## src/rtl/arb_param_rr.sv

```systemverilog
// ---------------------------------------------------------------------------
// arb_param_rr
// Parametrised N-way request/grant arbiter with lock-on-hold and an optional
// hold limit. MODE=0 gives fixed priority (index 0 highest), MODE=1 gives
// round-robin starting from a rotating pointer. All outputs are registered,
// so a request sampled on one edge is reflected in the grant after that edge.
//
// Ports:
//   clk_i          rising-edge clock
//   rst_ni         synchronous active-low reset (0 = reset)
//   request_i      [N-1:0] per-requester request, bit i = requester i
//   grant_o        [N-1:0] registered one-hot grant, or all zeros
//   grant_id_o     [$clog2(N)-1:0] index of granted requester, 0 when idle
//   grant_valid_o  high when any grant bit is set
// ---------------------------------------------------------------------------
module arb_param_rr #(
  parameter int N        = 4,
  parameter int MODE     = 0,
  parameter int HOLD_MAX = 0
) (
  input  logic                   clk_i,
  input  logic                   rst_ni,
  input  logic [N-1:0]           request_i,
  output logic [N-1:0]           grant_o,
  output logic [$clog2(N)-1:0]   grant_id_o,
  output logic                   grant_valid_o
);

  localparam int IW = $clog2(N);
  localparam int HW = (HOLD_MAX < 2) ? 1 : $clog2(HOLD_MAX + 1);
  localparam logic [HW-1:0] HLIM = (HOLD_MAX > 0) ? HW'(HOLD_MAX - 1) : '0;
  localparam logic [HW-1:0] HSAT = '1;

  typedef enum logic {IDLE = 1'b0, OWNED = 1'b1} state_e;

  state_e         state_q, state_d;
  logic [IW-1:0]  owner_q, owner_d;
  logic [IW-1:0]  ptr_q,   ptr_d;
  logic [HW-1:0]  hcnt_q,  hcnt_d;
  logic [N-1:0]   grant_q, grant_d;

  // Scan req starting at index 'start', wrapping at N. Returns {found, index}.
  function automatic logic [IW:0] arb_pick(input logic [N-1:0]  req,
                                           input logic [IW-1:0] start);
    logic          found;
    logic [IW-1:0] win;
    int            idx;
    found = 1'b0;
    win   = '0;
    for (int k = 0; k < N; k++) begin
      idx = (int'(start) + k) % N;
      if (!found && req[idx]) begin
        found = 1'b1;
        win   = IW'(idx);
      end
    end
    return {found, win};
  endfunction

  // Hold counter saturates instead of wrapping so an unlimited hold never
  // looks like a fresh grant.
  function automatic logic [HW-1:0] hcnt_sat_inc(input logic [HW-1:0] h);
    return (h == HSAT) ? h : h + HW'(1);
  endfunction

  function automatic logic [IW-1:0] idx_next(input logic [IW-1:0] j);
    return IW'((int'(j) + 1) % N);
  endfunction

  logic           owner_req;
  logic           keep;
  logic           expire;
  logic [N-1:0]   arb_req;
  logic [IW:0]    pick;
  logic [IW-1:0]  arb_start;

  always_comb begin
    state_d   = state_q;
    owner_d   = owner_q;
    ptr_d     = ptr_q;
    hcnt_d    = hcnt_q;
    grant_d   = grant_q;
    owner_req = request_i[owner_q];
    keep      = 1'b0;
    expire    = 1'b0;
    arb_req   = request_i;
    arb_start = (MODE == 1) ? ptr_q : '0;

    if (state_q == OWNED && owner_req) begin
      if (HOLD_MAX == 0 || hcnt_q < HLIM) begin
        keep = 1'b1;
      end else begin
        expire = 1'b1;
      end
    end

    // On expiry the owner steps aside so anyone else waiting gets a turn.
    if (expire) begin
      arb_req = request_i & ~({{(N-1){1'b0}}, 1'b1} << owner_q);
    end
    pick = arb_pick(arb_req, arb_start);

    if (keep) begin
      hcnt_d = hcnt_sat_inc(hcnt_q);
    end else if (pick[IW]) begin
      state_d = OWNED;
      owner_d = pick[IW-1:0];
      grant_d = {{(N-1){1'b0}}, 1'b1} << pick[IW-1:0];
      hcnt_d  = '0;
      if (MODE == 1) begin
        ptr_d = idx_next(pick[IW-1:0]);
      end
    end else if (expire) begin
      // Nobody else wants the resource: owner keeps it with a fresh count.
      hcnt_d = '0;
    end else begin
      state_d = IDLE;
      owner_d = '0;
      grant_d = '0;
    end
  end

  always_ff @(posedge clk_i) begin
    if (!rst_ni) begin
      state_q <= IDLE;
      owner_q <= '0;
      ptr_q   <= '0;
      hcnt_q  <= '0;
      grant_q <= '0;
    end else begin
      state_q <= state_d;
      owner_q <= owner_d;
      ptr_q   <= ptr_d;
      hcnt_q  <= hcnt_d;
      grant_q <= grant_d;
    end
  end

  assign grant_o       = grant_q;
  assign grant_id_o    = owner_q;
  assign grant_valid_o = (state_q == OWNED);

endmodule

```

## config.mk

```make
export PLATFORM = ihp-sg13g2
export DESIGN_NAME = arb_param_rr
export DESIGN_NICKNAME = d
export VERILOG_FILES = /design/src/rtl/arb_param_rr.sv
export SDC_FILE = /design/constraint.sdc
export NUM_CORES = 1
export LEC_CHECK = 0
export ABC_AREA = 1
export ABC_CLOCK_PERIOD_IN_PS = 2100
export BUFFER_PORTS_ARGS = -buffer_cell sg13g2_buf_4
export CAP_MARGIN = 20
export CORE_AREA = 18 18 81 84
export DETAILED_ROUTE_END_ITERATION = 8
export DIE_AREA = 0 0 99 102
export MAX_ROUTING_LAYER = Metal4
export PLACE_DENSITY = 0.4
export SLEW_MARGIN = 0
export SYNTH_ARGS = -nofsm -noshare
export SYNTH_HDL_FRONTEND = slang
export SYNTH_SLANG_ARGS = --single-unit
export TNS_END_PERCENT = 10
```

## constraint.sdc

```tcl
create_clock -name clk_i -period 2.1 [get_ports clk_i]
set_input_delay 0.105 -clock clk_i [delete_from_list [all_inputs] [get_ports clk_i]]
set_output_delay 0.105 -clock clk_i [all_outputs]
set_load 0.1 [all_outputs]
```

==> impl_results.md, run 1 <==
* Status: finished clean
* Boundary Pins at 13
* Final Skew at ~0.0077 ns
* Finish-stage setup viols at 0
* Final setup margin at 1.23 ns
* Initial cell density of the core at 19.0%
* Fill count at between 300 and 400
* Total congestion overflow at 0
* Reg2Reg Launch Point: grant_id_o[0]
* DRC Markers at 0
* RSZ-0062 raised after global routing: no
* Number of max-cap violations at 0
* Row Count at 17
* Final #Nets at 87
* Final hold vios at 0
* Slew HR at 93.4%
* Critical Path RT at approximately 2.1 ns
* Max Freq at 1.15 GHz
* GRT Util Overall at under 10%
* Antenna-violating nets left at 0
* Antenna Cells at 0
* Compound-Gate Fraction of Synth Area at 4.75%
* Hold WC Path Type: in2reg
* Postcts setup bufs at 0
* Clk sink count at 7
* Worst R2R Path Depth at 8
* H-tree depth at 1
* CTS tree: built
* Period utilization at between 40 and 50%
* Crit end category: register
* Die ar. at 10100 µm²
* Total core area at approximately 4000 µm²
* Seq/Total Area, Yosys at 44.9%
* CP startpoint: grant_id_o[0]
* Post-Place Worst Slack at 1.23 ns
* Share of cells above drive strength 1 at a little under a third
* Tapcells at 0
* I/O Buffers at 12
* Placer congestion estimate at roughly 0.55
* Vias in the first global route at around 410
* Clock root cell: buf_2
* Tmin final at 0.873 ns
* Worst setup path endpoint: grant_o[2]
* Synth warnings at 1
* Clock buffer count from CTS at 3
* Xor/xnor share of the synthesized area at 0%
* Crit start category: register
* DRT Pass-1 Iters at 4
* Drt total wl at roughly 1.5 mm
* DR iter-0 viols at 26
* Max-fanout violation count at 0
* Slew Viols, Final at 0
* Post-CTS Hold Buffers at 0
* Worst-path clk slew at 0.05 ns
* Area share of the largest cell type after synthesis at ~45%
* Largest net degree at the start of global routing at 9
* Post-synthesis mux area share at 0%
* Via Count at roughly 380
* Area leader, netlist: dfrbpq_1
* Die Y at ~100 µm
* R2R Path End: grant_o[2]
* Post-DP HPWL at 1.25 mm
* Peak VDD IR at around 0.001 V
* Lkg Pwr at about 190 nW
* Initial antenna violation count at 0
* Wire per inst at 18.7 µm
* Reg-to-reg slack, setup at approximately 1.2 ns
* Maximum fanout along the worst path at 8
* Yosys cell types at 14
* First-pass GRT wire length at around 2.5 mm
* Non-Filler Instances at 80
* Simple-gate portion of the synthesized area at ~43%
* Skew-Pair Late Insertion Delay at 0.15 ns
* FF+latch count, synth at 7
* Crit path DAT at 0.91 ns
* Post-cts sizing count at 0
* Post-synthesis average cell area at approximately 13 µm²
* Setup TNS at 0 ns
* Via density at 4.80
* Cell count after placement at between 70 and 80
* Die span in x at slightly below 100 µm
* Ranking of synthesized cells by area: dfrbpq_1, nand2_1, nor2b_2, nand3b_1, nand3_1
* Slew @ Worst Pin at around 0.17 ns
* Cells after Synth at 57
* Crit Path Class: reg2reg
* Layout area overhead at 33.7%
* Synth Cell Area at 764 µm²
* CTS Buffer Depth at 2
* Largest family of logic cells by synthesized area: simple AND/OR/NAND/NOR gates
* Power Dens Cells at approximately 350 nW/µm²
[placed cells by master (no fill, tap or decap)]
cell,count
inv_2,2
buf_1,1
tiehi,7
nand2_1,16
nor3_1,1
buf_2,3
nand2_2,3
a21oi_1,3
nand3_1,4
buf_4,12
dfrbpq_1,7
nand3b_1,3
nor2b_1,2
nor2_1,4
nor2b_2,4
o21ai_1,1
inv_1,7
[flip-flops by register name (all words and copies together), names as in the netlist]
register	cells
grant_id_o	2
grant_valid_o	1
grant_o	4
[area by class of cell]
class / instances / area (µm²) / share of cell area [%]
multi-input cells: 41 / 367 / 35.9
flip-flops and latches: 7 / 343 / 33.6
clock inverters: 1 / 5.44 / 0.533
inverters: 8 / 47.2 / 4.62
clock buffers: 3 / 27.2 / 2.66
repair buffers: 13 / 181 / 17.8
tie cells: 7 / 50.8 / 4.97
[cells by family (layout without fill, tap and decap cells)]
family	count (synthesis)	in the layout
compound gates	4	4
buf+inv	8	25
flops	7	7
other cells	1	7
simple gates	37	37
[through the flow]
stage	hold WS, ns	instance area [µm²]	power [mW]	util, %
after floorplan	0.184	807	0.272	-
after global placement	0.291	989	0.302	24.7
after detailed placement	0.288	989	0.301	24.7
after CTS	0.114	1020	0.364	25.5
after global routing	0.107	1020	0.382	25.5
final	0.120	1020	0.359	25.5
[synthesized netlist by cell type, drive strengths merged]
master  count
o21ai       1
inv         8
nor2b       6
a21oi       3
nand3b      3
tiehi       1
nor2        4
nor3        1
nand2      19
dfrbpq      7
nand3       4
[metal layers]
layer   vias up  track usage, %  wire length, µm
Metal1      221               -                -
Metal2      159            6.68              882
Metal5        -               -                0
Metal3        4            3.34              590
Metal4        0               0               24
[where the power goes]
group	internal [mW]	switching [mW]
logic	0.0346	0.0654
clock network	0.0296	0.0317
registers	0.193	0.00492
[worst min path at each step]
| stage | slack (ns) | startpoint | cells past startpoint | end |
|---|---|---|---|---|
| detailed placement | 0.29 | rst_ni | 3 | grant_o[0] |
| CTS | 0.11 | rst_ni | 3 | grant_o[0] |
| global route | 0.11 | rst_ni | 3 | grant_id_o[0] |
| global placement | 0.29 | rst_ni | 3 | grant_id_o[0] |
| floorplan | 0.18 | rst_ni | 2 | grant_valid_o |
| finish | 0.12 | rst_ni | 3 | grant_o[0] |
[critical path, cell delays in order (launching register included)]
cell and delay (ns):
dfrbpq_1 0.22, inv_1 0.06, nand2_1 0.04, nand3_1 0.08, nand2_2 0.10, nand2_2 0.09, nand2_1 0.06, nand2_1 0.07
nor2b_2 0.04
Note: power is estimated with default switching activity, not from simulation.
==> inputs of run 2 (changes only) <==
--- a/config.mk
+++ b/config.mk
@@ -5,15 +5,15 @@
 export SDC_FILE = /design/constraint.sdc
 export NUM_CORES = 1
 export LEC_CHECK = 0
-export ABC_AREA = 1
-export ABC_CLOCK_PERIOD_IN_PS = 2100
+export ABC_AREA = 0
+export ABC_CLOCK_PERIOD_IN_PS = 900
 export BUFFER_PORTS_ARGS = -buffer_cell sg13g2_buf_4
 export CAP_MARGIN = 20
 export CORE_AREA = 18 18 81 84
 export DETAILED_ROUTE_END_ITERATION = 8
 export DIE_AREA = 0 0 99 102
 export MAX_ROUTING_LAYER = Metal4
-export PLACE_DENSITY = 0.4
+export PLACE_DENSITY = 0.38
 export SLEW_MARGIN = 0
 export SYNTH_ARGS = -nofsm -noshare
 export SYNTH_HDL_FRONTEND = slang
==> constraint.sdc (replaced) <==
create_clock -name clk_i -period 0.9 [get_ports clk_i]
set_input_delay 0.045 -clock clk_i [delete_from_list [all_inputs] [get_ports clk_i]]
set_output_delay 0.045 -clock clk_i [all_outputs]
set_load 0.1 [all_outputs]
==> impl_results.md, run 2 <==
* Hold WC Path Type: in2reg
* Simple-gate portion of the synthesized area at between 20% and 30%
* Number of max-cap violations at 0
* Largest net degree at the start of global routing at 7
* DRT Pass-1 Iters at 4
* Final #Nets at between 70 and 80
* Fill count at 301
* Power Dens Cells at about 760 nW/µm²
* Tapcells at 0
* Slew @ Worst Pin at about 0.12 ns
* Layout area overhead at 41.6%
* Leading cell type in the layout, fill and taps excluded: buf_4
* Die Y at roughly 100 µm
* Yosys cell types at 15
* Max reg flops at 4
* Crit start category: register
* Final Skew at 0.00172 ns
* Drt total wl at between 1 and 1.5 mm
* Non-Filler Instances at 65
* Max Freq at between 1 and 1.5 GHz
* Vias in the first global route at 379
* Initial antenna violation count at 0
* First-pass GRT wire length at approximately 2.2 mm
* Seq/Total Area, Yosys at between 50% and 60%
* Xor/xnor share of the synthesized area at 0%
* CTS tree: built
* Area leader, netlist: dfrbpq_1
* Placer congestion estimate at approximately 0.6
* Worst R2R Path Depth at 5
* Worst-path clk slew at roughly 0.050 ns
* RSZ-0062 raised after global routing: yes
* Die ar. at just over 10000 µm²
* Synth Cell Area at ~680 µm²
* Tmin final at around 0.85 ns
* Clk sink count at 7
* Boundary Pins at 13
* Antenna Cells at 0
* Period utilization at 94.6%
* Skew-Pair Late Insertion Delay at roughly 0.15 ns
* Via density at 4.94
* Largest family of logic cells by synthesized area: simple AND/OR/NAND/NOR gates
* Cell count after placement at approximately 60
* Via Count at approximately 320
* Top cells by count, synth: dfrbpq_1, nand2_1, a21oi_1, mux2_1, nor2_1
* Share of cells above drive strength 1 at 33.8%
* Slew HR at 95.3%
* H-tree depth at 1
* Maximum fanout along the worst path at 4
* DRC Markers at 0
* Peak VDD IR at just over 0.004 V
* Antenna-violating nets left at 0
* WHS Path Cells at 3
* Total congestion overflow at 0
* Finish-stage setup viols at 0
* FF+latch count, synth at 7
* Status: finished clean
* Crit path DAT at between 0.8 and 0.9 ns
* Cells after Synth at 41
* Ranking of synthesized cells by area: dfrbpq_1, mux2_1, a21oi_1, nand2_1, nor2_1
* Most frequent cell after synthesis: dfrbpq_1
* Post-CTS Hold Buffers at 0
* Clock root cell: buf_2
* Initial cell density of the core at approximately 17%
* Post-synthesis average cell area at 16.5 µm²
* Clock buffer count from CTS at 3
* Wire per inst at roughly 20 µm
* Crit end category: register
* Dpl cell area at 900 µm²
* Compound-Gate Fraction of Synth Area at a little over a tenth
* Post-Route Utilization at 23.9%
* Fin area at about 960 µm²
* GRT Util Overall at under 10%
* Most frequent cells in the layout: buf_4, tiehi
* Max-fanout violation count at 0
* Synth warnings at 1
* CTS Buffer Depth at 2
* Slew Viols, Final at 0
* Primary FF master, synth: dfrbpq_1
* Lkg Pwr at roughly 190 nW
* Post-DP HPWL at 1.08 mm
* Final hold vios at 0
* Post-synthesis mux area share at about 11%
* Critical Path RT at about 0.94 ns
* Total core area at roughly 4000 µm²
* Row Count at 17
* Die span in x at around 100 µm
* Area share of the largest cell type after synthesis at about half
* Crit Path Class: reg2reg
* DR iter-0 viols at 23
* I/O Buffers at 12
==> run 2: path summary, 6_finish.rpt <==
| path | start | to | slack, ns |
|---|---|---|---|
| worst max register to register | grant_id_o[1] | grant_o[0] | 0.05 |
| worst min-delay path | request_i[2] | grant_o[2] | 0.08 |
| worst min register to register | grant_o[2] | grant_o[2] | 0.31 |
| worst max-delay path | grant_id_o[1] | grant_o[0] | 0.05 |
==> run 2: repair_timing <==
| action | 4_1_cts | 5_1_grt |
|---|---|---|
| gates resized for setup | 0 | 2 |
| pin swaps | 1 | 2 |
| endpoints found under the setup margin | 1 | 5 |
| setup buffers | 0 | 2 |
==> run 2: power by group <==
group	switching, mW	internal [mW]	total [mW]
clock network	0.0758	0.0692	0.145
logic	0.0847	0.0505	0.135
registers	0.00608	0.438	0.444
==> run 2: cell type report <==
cell class / count / area (µm²) / area share [%]
Multi-Input combinational cell: 30 / 319 / 33.3
Clock buffer: 3 / 27.2 / 2.84
Sequential cell: 7 / 348 / 36.4
Timing Repair Buffer: 14 / 191 / 19.9
Tie cell: 7 / 50.8 / 5.30
Inverter: 3 / 16.3 / 1.70
Clock inverter: 1 / 5.44 / 0.568
==> run 2: logic make-up (layout without fill, tap and decap cells) <==
kind of cell / count (synthesis) / count (layout)
simple gates: 19 / 19
other cells: 1 / 7
flops: 7 / 7
buf+inv: 3 / 21
mux: 4 / 4
compound gates: 7 / 7
==> run 2: layer usage <==
metal   routed length (µm)  part of all wire (%)  global-route usage (%)  up-vias
Metal5                   0                     0                       -        -
Metal1                   -                     -                       -      184
Metal2                 627                    47                    4.42      134
Metal4                   7                  0.53                       0        0
Metal3                 692                    52                    4.31        3
==> run 2: worst max-delay path, stage by stage (launching register included) <==
cell      delay, ns
dfrbpq_2       0.20
mux2_1         0.18
a22oi_1        0.11
buf_2          0.12
nand2b_1       0.08
a21oi_2        0.05
==> run 2: metrics by stage <==
stage	power, mW	worst slack [ns]	hold slack [ns]	TNS (ns)
2_1_floorplan	0.537	-0.0885	0.148	-0.382
3_3_place_gp	0.582	0.0510	0.243	0
3_5_place_dp	0.581	0.0109	0.240	0
4_1_cts	0.729	0.00694	0.0746	0
5_1_grt	0.763	-0.0166	0.0704	-0.0359
6_report	0.724	0.0484	0.0769	0
==> inputs of run 3 (changes only) <==
--- a/config.mk
+++ b/config.mk
@@ -9,10 +9,9 @@
 export ABC_CLOCK_PERIOD_IN_PS = 900
 export BUFFER_PORTS_ARGS = -buffer_cell sg13g2_buf_4
 export CAP_MARGIN = 20
-export CORE_AREA = 18 18 81 84
+export CORE_AREA = 24 24 87 90
 export DETAILED_ROUTE_END_ITERATION = 8
-export DIE_AREA = 0 0 99 102
-export MAX_ROUTING_LAYER = Metal4
+export DIE_AREA = 0 0 111 114
 export PLACE_DENSITY = 0.38
 export SLEW_MARGIN = 0
 export SYNTH_ARGS = -nofsm -noshare
==> impl_results.md, run 3 (synthesis gave the netlist of run 2 again) <==
* Status: finished clean
* Critical path's largest stage delay at about 0.2 ns
* Power Dens Cells at 752 nW/µm²
* Clock root cell: buf_2
* Post-Place Worst Slack at ~0.012 ns
* Final setup margin at roughly 0.021 ns
* Critical Path RT at ~0.9 ns
* Max Freq at 1.14 GHz
* Crit Path Class: reg2reg
* Clk sink count at 7
* Hold WC Path Type: in2reg
* Die Y at between 100 and 150 µm
* Final #Nets at 73
* Antenna Cells at 0
* Max reg flops at 4
* Most frequent cells in the layout: buf_4, tiehi
* Peak VDD IR at roughly 0.002 V
* Slew HR at roughly 95%
* Number of max-cap violations at 0
* I/O Buffers at 12
* Maximum fanout along the worst path at 3
* Initial antenna violation count at 0
* DR iter-0 viols at 18
* Slew Viols, Final at 0
* Final hold vios at 0
* Post-DP HPWL at roughly 1.2 mm
* DRT Pass-1 Iters at 3
* Worst-path clk slew at about 0.050 ns
* GRT Util Overall at about 1.8%
* Initial cell density of the core at about 18%
* H-tree depth at 1
* Layout area overhead at 43.2%
* Antenna-violating nets left at 0
* Crit end category: register
* WHS Path Cells at 3
* Largest net degree at the start of global routing at 7
* Clock buffer count from CTS at 3
* Total congestion overflow at 0
* CP cell instances: mux2_1 -> a22oi_1 -> buf_1 -> nand3b_1 -> a21oi_1
* Setup TNS at 0 ns
* Period utilization at 97.7%
* Final Skew at approximately 0.0046 ns
* Placer congestion estimate at approximately 0.5
* Finish-stage setup viols at 0
* Tapcells at 0
* Max-fanout violation count at 0
* Fin Hold WS at between 0.07 and 0.08 ns
* Die ar. at 12700 µm²
* Leading cell type in the layout, fill and taps excluded: buf_4
* CTS Buffer Depth at 2
* Row Count at 16
* DRC Markers at 0
* RSZ-0062 raised after global routing: yes
* Tmin final at just under 0.9 ns
* Drt total wl at roughly 1.5 mm
* Slowest CP cell: dfrbpq_2
* Via Count at 316
* Worst R2R Path Depth at 5
* Skew-Pair Late Insertion Delay at 0.15 ns
* Total power at roughly 0.73 mW
* CTS tree: built
* Slew @ Worst Pin at between 0.1 and 0.15 ns
* Via density at between 4 and 5
* Crit path DAT at 0.90 ns
* Die span in x at 111 µm
* Boundary Pins at 13
* First-pass GRT wire length at between 2 and 2.5 mm
* Lkg Pwr at ~180 nW
* Crit start category: register
* Total core area at ~3800 µm²
* Vias in the first global route at ~350
* Wire per inst at about 22 µm
* Share of cells above drive strength 1 at between 30% and 40%
==> run 3: cell count changes in the layout (fill, tap and decap cells not counted), sizes merged <==
| cell | delta |
|---|---|
| buf | +1 |
==> run 3: final cells by class <==
| cell class | count | area (µm²) |
|---|---|---|
| tie | 7 | 50.8 |
| multi-input combinational | 30 | 323 |
| clock buffer | 3 | 27.2 |
| clock inverter | 1 | 5.44 |
| timing repair buffer | 15 | 198 |
| inverter | 3 | 16.3 |
| sequential | 7 | 348 |
| fill | 283 | 2830 |
==> run 3: final timing paths <==
kind / endpoint / slack (ns) / start
min reg2reg: grant_o[2] / 0.31 / grant_o[2]
min: grant_o[2] / 0.08 / request_i[2]
max: grant_o[1] / 0.02 / grant_id_o[1]
max reg2reg: grant_o[1] / 0.02 / grant_id_o[1]
==> run 3: what timing repair did <==
| action | in CTS | in global routing |
|---|---|---|
| resized for setup | 0 | 3 |
| setup buffers | 1 | 2 |
| pin swaps | 1 | 2 |
| endpoints found under the setup margin | 1 | 6 |
| hold buffers | 0 | 0 |
==> run 3: metrics by stage <==
stage          area (µm²)  util (%)  cells
2_1_floorplan         726         -     47
3_3_place_gp          900      23.7     59
3_5_place_dp          900      23.7     59
4_1_cts               942      24.8     64
5_1_grt               969      25.5     66
6_report              969      25.5     66
==> run 3: power by group <==
group | internal (mW) | switching (mW)
Combinational | 0.0519 | 0.0864
Clock | 0.0693 | 0.0770
Sequential | 0.437 | 0.00616
==> run 3: per-layer routing <==
metal	global-route usage [%]	share of wire [%]	routed length [µm]	vias to the layer above
Metal5	0	0	0	-
Metal4	0	0	0	0
Metal3	3.52	52	777	0
Metal2	3.59	48	706	130
Metal1	-	-	-	186
==> run 3: worst max-delay path, delay by kind of cell, from the launching register on <==
| family | cells | cell delay [ns] |
|---|---|---|
| flops | 1 | 0.20 |
| compound gates | 2 | 0.20 |
| mux | 1 | 0.18 |
| buf+inv | 1 | 0.10 |
| simple gates | 1 | 0.08 |
